### src/rtl/arm_pkg.sv
// Shared definitions for the instruction-fetch slice.
// Contents: fetch FSM state type, PC width, default NOP instruction word.
package arm_pkg;

    localparam int PC_W = 32;

    // MOV R0,R0: harmless filler presented to the datapath when no real word is held
    localparam logic [31:0] NOP_WORD = 32'hE1A00000;

    typedef enum logic [1:0] {
        IDLE  = 2'd0,
        FETCH = 2'd1,
        FULL  = 2'd2,
        ABORT = 2'd3
    } fetch_state_t;

endpackage

### src/rtl/fetch_pc_reg.sv
// Program counter register.
// Ports:
//   Clk    - system clock, rising edge
//   Clr    - asynchronous active-high reset, loads RESET_PC
//   load   - redirect: take target with the low two bits cleared (wins over inc)
//   target - redirect address
//   inc    - advance by PC_STEP (wraps modulo 2^32, no flag)
//   pc     - current program counter
module fetch_pc_reg
    import arm_pkg::*;
#(
    parameter logic [PC_W-1:0] RESET_PC = 32'h00000000,
    parameter int unsigned     PC_STEP  = 4
) (
    input  logic            Clk,
    input  logic            Clr,
    input  logic            load,
    input  logic [PC_W-1:0] target,
    input  logic            inc,
    output logic [PC_W-1:0] pc
);

    localparam logic [PC_W-1:0] STEP = PC_W'(PC_STEP);

    always_ff @(posedge Clk or posedge Clr) begin
        if (Clr) begin
            pc <= RESET_PC;
        end else if (load) begin
            pc <= {target[PC_W-1:2], 2'b00};
        end else if (inc) begin
            pc <= pc + STEP;
        end
    end

endmodule

### src/rtl/instr_fetch_unit.sv
// Instruction-fetch stage: owns the PC, runs the req/ack handshake with
// instruction memory and holds the fetched word for the datapath.
// Ports:
//   Clk, Clr      - clock (rising edge), async active-high reset
//   MemReq        - fetch request (high only in FETCH)
//   MemAddr       - fetch address, always the PC
//   MemAck        - memory word valid on MemData this cycle
//   MemData       - fetched word
//   Stall         - datapath cannot take the held word
//   BranchTaken   - redirect, highest priority in every state
//   BranchTarget  - redirect address (low two bits ignored)
//   Instruction   - instruction register
//   InstrValid    - Instruction holds an unconsumed fetched word
//   InstrPC       - address of Instruction, or faulting PC after abort
//   FetchAbort    - fetch timed out, sticky until redirect or reset
//
// state | meaning
// IDLE  | one quiet cycle after reset or redirect, MemReq low
// FETCH | request outstanding, counting unacked cycles
// FULL  | word held for the datapath, waiting for Stall=0
// ABORT | memory never answered, parked until redirect or reset
module instr_fetch_unit
    import arm_pkg::*;
#(
    parameter logic [PC_W-1:0] RESET_PC = 32'h00000000,
    parameter int unsigned     PC_STEP  = 4,
    parameter int unsigned     TIMEOUT  = 15,
    parameter logic [31:0]     NOP_WORD = arm_pkg::NOP_WORD
) (
    input  logic            Clk,
    input  logic            Clr,
    output logic            MemReq,
    output logic [PC_W-1:0] MemAddr,
    input  logic            MemAck,
    input  logic [31:0]     MemData,
    input  logic            Stall,
    input  logic            BranchTaken,
    input  logic [PC_W-1:0] BranchTarget,
    output logic [31:0]     Instruction,
    output logic            InstrValid,
    output logic [PC_W-1:0] InstrPC,
    output logic            FetchAbort
);

    // Counter holds the number of unacked FETCH cycles already elapsed, so the
    // cycle that would make it TIMEOUT is the one that aborts.
    localparam logic [7:0] CNT_LAST = 8'(TIMEOUT - 1);

    fetch_state_t    state_q;
    fetch_state_t    state_d;
    logic [7:0]      cnt_q;
    logic [PC_W-1:0] pc;
    logic            timeout_hit;
    logic            ack_taken;

    assign timeout_hit = (cnt_q == CNT_LAST);
    assign ack_taken   = (state_q == FETCH) && MemAck && !BranchTaken;

    fetch_pc_reg #(
        .RESET_PC (RESET_PC),
        .PC_STEP  (PC_STEP)
    ) u_pc (
        .Clk    (Clk),
        .Clr    (Clr),
        .load   (BranchTaken),
        .target (BranchTarget),
        .inc    (ack_taken),
        .pc     (pc)
    );

    always_ff @(posedge Clk or posedge Clr) begin
        if (Clr) begin
            state_q <= IDLE;
        end else begin
            state_q <= state_d;
        end
    end

    always_comb begin
        state_d = state_q;
        if (BranchTaken) begin
            state_d = IDLE;
        end else begin
            case (state_q)
                IDLE:    state_d = FETCH;
                FETCH: begin
                    if (MemAck) begin
                        state_d = FULL;
                    end else if (timeout_hit) begin
                        state_d = ABORT;
                    end
                end
                FULL: begin
                    if (!Stall) begin
                        state_d = FETCH;
                    end
                end
                ABORT:   state_d = ABORT;
                default: state_d = IDLE;
            endcase
        end
    end

    always_comb begin
        MemReq     = (state_q == FETCH);
        InstrValid = (state_q == FULL);
        FetchAbort = (state_q == ABORT);
    end

    assign MemAddr = pc;

    // Instruction register, InstrPC and wait counter. A redirect discards any
    // same-cycle MemAck, so it is tested first.
    always_ff @(posedge Clk or posedge Clr) begin
        if (Clr) begin
            Instruction <= NOP_WORD;
            InstrPC     <= RESET_PC;
            cnt_q       <= 8'd0;
        end else if (BranchTaken) begin
            Instruction <= NOP_WORD;
            cnt_q       <= 8'd0;
        end else if (state_q == FETCH) begin
            if (MemAck) begin
                Instruction <= MemData;
                InstrPC     <= pc;
                cnt_q       <= 8'd0;
            end else if (timeout_hit) begin
                InstrPC     <= pc;
            end else begin
                cnt_q       <= cnt_q + 8'd1;
            end
        end
    end

endmodule

### config.mk
export PLATFORM = ihp-sg13g2
export DESIGN_NAME = instr_fetch_unit
export DESIGN_NICKNAME = d
export VERILOG_FILES = /design/src/rtl/arm_pkg.sv /design/src/rtl/fetch_pc_reg.sv /design/src/rtl/instr_fetch_unit.sv
export SDC_FILE = /design/constraint.sdc
export NUM_CORES = 1
export LEC_CHECK = 0
export BUFFER_PORTS_ARGS = -buffer_cell sg13g2_buf_2
export CAP_MARGIN = 20
export CORE_MARGIN = 17
export CORE_UTILIZATION = 52
export CTS_BUF_LIST = sg13g2_buf_8
export CTS_CLUSTER_DIAMETER = 50
export DETAILED_ROUTE_END_ITERATION = 6
export GPL_TIMING_DRIVEN = 0
export PLACE_DENSITY_LB_ADDON = 0.12
export RECOVER_POWER = 25
export SYNTH_ARGS = -nofsm -noshare
export SYNTH_HDL_FRONTEND = slang
export SYNTH_SLANG_ARGS = --single-unit
### constraint.sdc
create_clock -name Clk -period 5.41 [get_ports Clk]
set_input_delay 0.8115 -clock Clk [delete_from_list [all_inputs] [get_ports Clk]]
set_output_delay 0.8115 -clock Clk [all_outputs]
set_load 0.01 [all_outputs]
==> reports/results.txt, run 1 <==
N_taps -> 0
Die ar. -> 26,500 um^2
Final nets -> 764
Slew margin rel. -> 85.2%
Global Route Usage Sum -> 9.68%
Crit path launch type -> input pin
Layout Skew -> 0.00478 ns
Yosys reg bits -> 102
DR iter-0 viols -> 180
Cells after Synth -> 473
Hold worst-path end -> Instruction[25]
Mapped cell area -> 8630 um^2
Worst stage delay on the critical path -> 0.35 ns
Total CTS buffers -> 17
CTS clk-pin slew, worst paths -> 0.03 ns
Yosys warns -> 1
Root Buffer -> buf_8
Worst path bufs/invs -> 3
Min Tclk post-route -> 2.04 ns
Vias -> 3,996
Pin count of the biggest net entering global routing -> 17
Min-delay src -> Instruction[25]
Most frequent cells in the layout -> 123 x buf_1, 108 x buf_2, 102 x dfrbpq_1, 97 x nand2_1, 37 x a21oi_1
Design Power -> 0.00182 W
Initial antenna violation count -> 0
Worst endpoint required time -> 5.52 ns
CTS max path bufs -> 2
Final Cycle Share -> 37.7%
Die H -> 163 um
# IOs -> 168
ANT cells -> 0
Vias in the first global route -> 4,162
Clock Latency Late Sink -> 0.23 ns
Htree depth -> 4
R2R cell count -> 8
First-pass GRT wire length -> 28,700 um
Final Cell Area -> 10,800 um^2
R2R Setup Slk -> 3.75 ns
P_leak -> 386 nW
Rows -> 33
Port Buf Inserts -> 159
Register area share after synthesis -> 57.9%
Netlist cell types -> 28
Hold WC Path Type -> reg -> reg
Vias/cell -> 5.68
WHS Path Cells -> 2
CP max-delay cell -> nor4_2
Cell taking the most area after synthesis -> dfrbpq_1
Gr ovfl total -> 0
DRC viols -> 0
Hpwl dp -> 15,200 um
VDD IR max -> 1.72 mV
CP endpoint kind -> register
Post-CTS resize count -> 0
Syn avg cell area -> 18.2 um^2
Setup bufs post-CTS -> 0
Die Span X -> 163 um
Placer Congestion -> 0.595
CP Max Fanout -> 8
# clock sinks -> 102
CTS tree -> done
Failing checks -> fanout limit
Max-fanout violation count -> 1
Max Freq -> 0.490 GHz
Run status -> finished, violations left
Initial Utilization -> 54.0%
Total wire length -> 18,900 um
Drt first pass iters -> 4
Critical-path cell list -> buf_8 > nand3b_1 > buf_4 > buf_1 > nor4_2 > nand4_1 > or4_1 > nand3_1
Slew @ Worst Pin -> 0.370 ns
Worst r2r src -> u_pc.pc[4]
Unrepaired setup endpoints after global routing -> no
Share of cells above drive strength 1 -> 18.6%
CP startpoint -> MemAck
Final Hold Viols -> 0
WP data arrival -> 2.15 ns
Critical path's top delay family -> simple AND/OR/NAND/NOR gates
Commonest non-fill, non-tap cell in the layout -> buf_1
Post-DP Area -> 10,400 um^2
ANT nets after route -> 0
Mean routed wirelength per cell -> 26.8 um
Crit path kind -> in -> reg
Area of the core -> 16,000 um^2
Area delta synth->final -> 24.6%
Max Cap Violations -> 0
Max-slew violations -> 0
Final Setup Violations -> 0
Top cell type's share of synthesized area -> 57.9%
Reg2reg end -> u_pc.pc[21]
Levels on crit path -> 8
Area contributors post-synth -> dfrbpq_1 58%, nand2_1 8.2%, mux2_1 6.7%, xor2_1 4.2%, a21oi_1 3.9%
Post-CTS Hold Buffers -> 0
Fill cells -> 813
Power per cell area -> 169 nW/um^2
Setup_tns -> 0 ns
-- flip-flops by register name, summed over array words and instances, names as in the netlist --
signal       cells
Instruction     32
InstrPC         30
u_pc.pc         30
cnt_q            8
state_q          2
-- logic make-up (layout without fill, tap and decap cells) --
logic type	after synthesis	in the layout	share of synthesized area (%)
compound gates	75	75	8.01
xor+xnor	30	30	5.05
buf+inv	46	273	4.02
flops	102	102	57.9
mux	32	32	6.73
other cells	1	4	0.0841
simple gates	187	187	18.2
-- layer usage --
metal,track usage (%),vias up,wire length (um)
Metal1,-,2116,-
Metal2,24.7,1809,9990
Metal3,15.1,71,8510
Metal4,0,0,370
Metal5,0,-,0
-- how the worst max path moves through the flow --
stage             endpoint  slack, ns
6_report       u_pc.pc[31]       3.37
2_1_floorplan  InstrPC[10]       2.64
3_3_place_gp      cnt_q[3]       1.95
4_1_cts        u_pc.pc[31]       3.39
3_5_place_dp   u_pc.pc[31]       3.15
5_1_grt        u_pc.pc[31]       3.29
-- cells in the mapped netlist (all sizes together) --
library cell / count
dfrbpq: 102
nand2: 97
a21oi: 37
buf: 34
o21ai: 34
mux2: 32
nor2: 26
xor2: 25
nand3: 16
nand4: 13
inv: 12
and2: 10
nor3: 7
xnor2: 5
and3: 3
nand2b: 3
nor2b: 3
nor4: 3
a21o: 2
a22oi: 2
and4: 2
or3: 2
nand3b: 1
or4: 1
tielo: 1
-- where the power goes --
group	internal, W	switching, W
sequential	0.00114	0.0000408
combinational	0.000105	0.000110
clock	0.000235	0.000186
-- through the flow --
step	setup WS, ns	hold WS, ns	util, %	std cells
floorplan	2.64	0.283	-	476
global placement	1.95	0.274	63.1	635
detailed placement	3.15	0.291	65.0	676
CTS	3.39	0.300	67.9	703
global route	3.29	0.313	67.3	703
finish	3.37	0.297	67.3	703
-- final cells by class --
type	instances	area, um^2	area share [%]
repair buffers	200	1640	15.3
flip-flops and latches	102	5000	46.5
tie cells	4	29.0	0.270
multi-input cells	324	3280	30.5
plain buffers	34	281	2.62
clock buffers	17	401	3.73
clock inverters	10	54.4	0.506
inverters	12	65.3	0.607
-- worst reg2reg max path, delay by kind of cell (launching register included) --
| kind | cells | stage delay, ns |
|---|---|---|
| flip-flops | 1 | 0.18 |
| AO/OA/AOI/OAI | 1 | 0.08 |
| AND/OR/NAND/NOR | 3 | 0.71 |
| XOR/XNOR | 1 | 0.13 |
| buffers and inverters | 3 | 0.43 |
(Power assumes the default switching activity.)
==> inputs of run 2 (changes only) <==
==> constraint.sdc (replaced) <==
create_clock -name Clk -period 1.95 [get_ports Clk]
set_input_delay 0.2925 -clock Clk [delete_from_list [all_inputs] [get_ports Clk]]
set_output_delay 0.2925 -clock Clk [all_outputs]
set_load 0.01 [all_outputs]
==> run 2 against run 1 <==
- the run still ends with fanout limit unresolved
- largest cell class unchanged
- clock-buffer cell count unchanged
- critical path type is now reg -> reg
- highest routed layer is now Metal5
- worst setup slack worse by 3.1 ns
- global-route usage decreased by 0.053 points
- sequential share of layout area about the same
- worst hold slack got worse by 0.090 ns
- cell count is the same
- critical path depth is 1 lower
==> reports/results.txt, run 2 (synthesis gave the netlist of run 1 again) <==
Wire length on Metal2 -> 10,000 um (+0.44%)
Max-fanout violation count -> 1 (unchanged)
Vias -> 4,002 (+0.15%)
Power per cell area -> 469 nW/um^2 (+180%)
Slew @ Worst Pin -> 0.358 ns (-0.0126 ns)
Design Power -> 0.00504 W (+180%)
Layout Skew -> 0.00457 ns (-0.000210 ns)
Initial antenna violation count -> 0 (unchanged)
Hpwl dp -> 15,000 um (-1.0%)
VDD IR max -> 12.0 mV (+600%)
Post-CTS Hold Buffers -> 0 (unchanged)
Area of the multi-input gates -> 3280 um^2 (unchanged)
Top Registers -> Instruction x32, InstrPC x30, u_pc.pc x30
P_leak -> 385 nW (-0.12%)
Slew margin rel. -> 85.7% (+0.50 points)
ANT cells -> 0 (unchanged)
Area of the core -> 16,000 um^2 (unchanged)
Die ar. -> 26,500 um^2 (unchanged)
Max-slew violations -> 0 (unchanged)
Setup_tns -> 0 ns (unchanged)
CP Max Fanout -> 8 (unchanged)
Root Buffer -> buf_8
Largest register FFs -> 32 (unchanged)
Port Buf Inserts -> 159 (unchanged)
Vias/cell -> 5.69 (+0.15%)
Htree depth -> 4 (unchanged)
Area delta synth->final -> 24.6% (about the same)
Die H -> 163 um (unchanged)
Total CTS buffers -> 17 (unchanged)
CTS tree -> done
CP endpoint kind -> register
Max Cap Violations -> 0 (unchanged)
Rows -> 33 (unchanged)
Metal3 wire length -> 8420 um (-1.0%)
Placer Congestion -> 0.575 (-3.3%)
Crit path kind -> reg -> reg
Worst endpoint required time -> 2.06 ns (-3.46 ns)
Share of cells above drive strength 1 -> 18.5% (-0.14 points)
Final Cycle Share -> 85.9%
Most frequent cells in the layout -> 125 x buf_1, 106 x buf_2, 102 x dfrbpq_1, 97 x nand2_1, 37 x a21oi_1
Commonest non-fill, non-tap cell in the layout -> buf_1
Final Hold Viols -> 0 (unchanged)
# clock sinks -> 102 (unchanged)
Setup bufs post-CTS -> 0 (unchanged)
WP data arrival -> 1.79 ns (-0.36 ns)
Post-CTS resize count -> 0 (unchanged)
Min Tclk post-route -> 1.68 ns
Metal4 WL -> 386 um (+4.3%)
Die Span X -> 163 um (unchanged)
CTS max path bufs -> 2 (unchanged)
Place WS -> 0.200 ns (-2.95 ns)
Crit path launch type -> register
N_taps -> 0 (unchanged)
Drt first pass iters -> 4 (unchanged)
Max Freq -> 0.597 GHz
Reg area -> 5000 um^2 (unchanged)
Initial Utilization -> 54.0% (unchanged)
DRC viols -> 0 (unchanged)
Gr ovfl total -> 0 (unchanged)
Vias in the first global route -> 4,121 (-0.99%)
Run status -> finished, violations left
Final nets -> 764 (unchanged)
Final Setup Violations -> 0 (unchanged)
Clock Latency Late Sink -> 0.23 ns (about the same)
ANT nets after route -> 0 (unchanged)
First-pass GRT wire length -> 28,400 um (-1.1%)
Final core occ -> 67.2% (about the same)
# IOs -> 168 (unchanged)
Global Route Usage Sum -> 9.63% (-0.053 points)
Pin count of the biggest net entering global routing -> 17 (unchanged)
DR iter-0 viols -> 250 (+39%)
Most flops, register -> Instruction
Fill cells -> 817 (+0.49%)
Unrepaired setup endpoints after global routing -> no
Failing checks -> fanout limit
Total wire length -> 18,800 um (-0.10%)
Mean routed wirelength per cell -> 26.8 um (-0.10%)
Hold WC Path Type -> in -> reg
Worst Setup Slack, final -> 0.275 ns (-3.09 ns)
CTS clk-pin slew, worst paths -> 0.03 ns (about the same)
-- run 2: changes by cell type in the layout (fill, tap and decap cells not counted) --
cell,previous run,this run
inv_1,22,21
inv_2,0,1
buf_1,123,125
buf_2,108,106
-- run 2: final timing paths --
path | startpoint | endpoint | slack (ns) | depth (start not counted)
max in group asynchronous | Clr | InstrPC[12] | 0.83 | 6
worst min-delay path | Stall | state_q[0] | 0.21 | 2
min in group asynchronous | Clr | InstrPC[21] | 0.57 | 4
worst min register to register | InstrPC[13] | InstrPC[13] | 0.29 | 2
worst max register to register | state_q[1] | u_pc.pc[31] | 0.27 | 7
worst max-delay path | state_q[1] | u_pc.pc[31] | 0.27 | 7
-- run 2: cell type report --
type	instances	share of cell area, %
clock buffers	17	3.73
clock inverters	10	0.506
tie cells	4	0.270
repair buffers	200	15.3
plain buffers	34	2.62
flip-flops and latches	102	46.5
multi-input cells	324	30.5
inverters	12	0.624
-- run 2: through the flow --
step / area (um^2) / cells / hold slack, ns
2_1_floorplan: 8650 / 476 / 0.283
5_1_grt: 10800 / 703 / 0.194
6_report: 10800 / 703 / 0.207
4_1_cts: 10900 / 703 / 0.193
3_3_place_gp: 10100 / 635 / 0.274
3_5_place_dp: 10400 / 676 / 0.289
-- run 2: power by group --
part | switching (W) | total (W) | internal [W]
Combinational | 0.000306 | 0.000596 | 0.000289
Clock | 0.000522 | 0.00117 | 0.000651
Sequential | 0.000111 | 0.00327 | 0.00316
Total | 0.000939 | 0.00504 | 0.00410
-- run 2: critical path, cell delays in order, from the launching register on --
cell and delay (ns):
dfrbpq_1 0.21, nand3b_1 0.12, buf_4 0.09, buf_1 0.17, nor4_2 0.37, nand4_1 0.30
or4_1 0.25, nand3_1 0.05
-- run 2: routing by layer --
layer / global-route usage, % / vias to the layer above / share of wire, %
Metal1: - / 2109 / -
Metal2: 24.6 / 1799 / 53
Metal3: 15.0 / 90 / 45
Metal4: 0 / 4 / 2.0
Metal5: 0 / - / 0.048
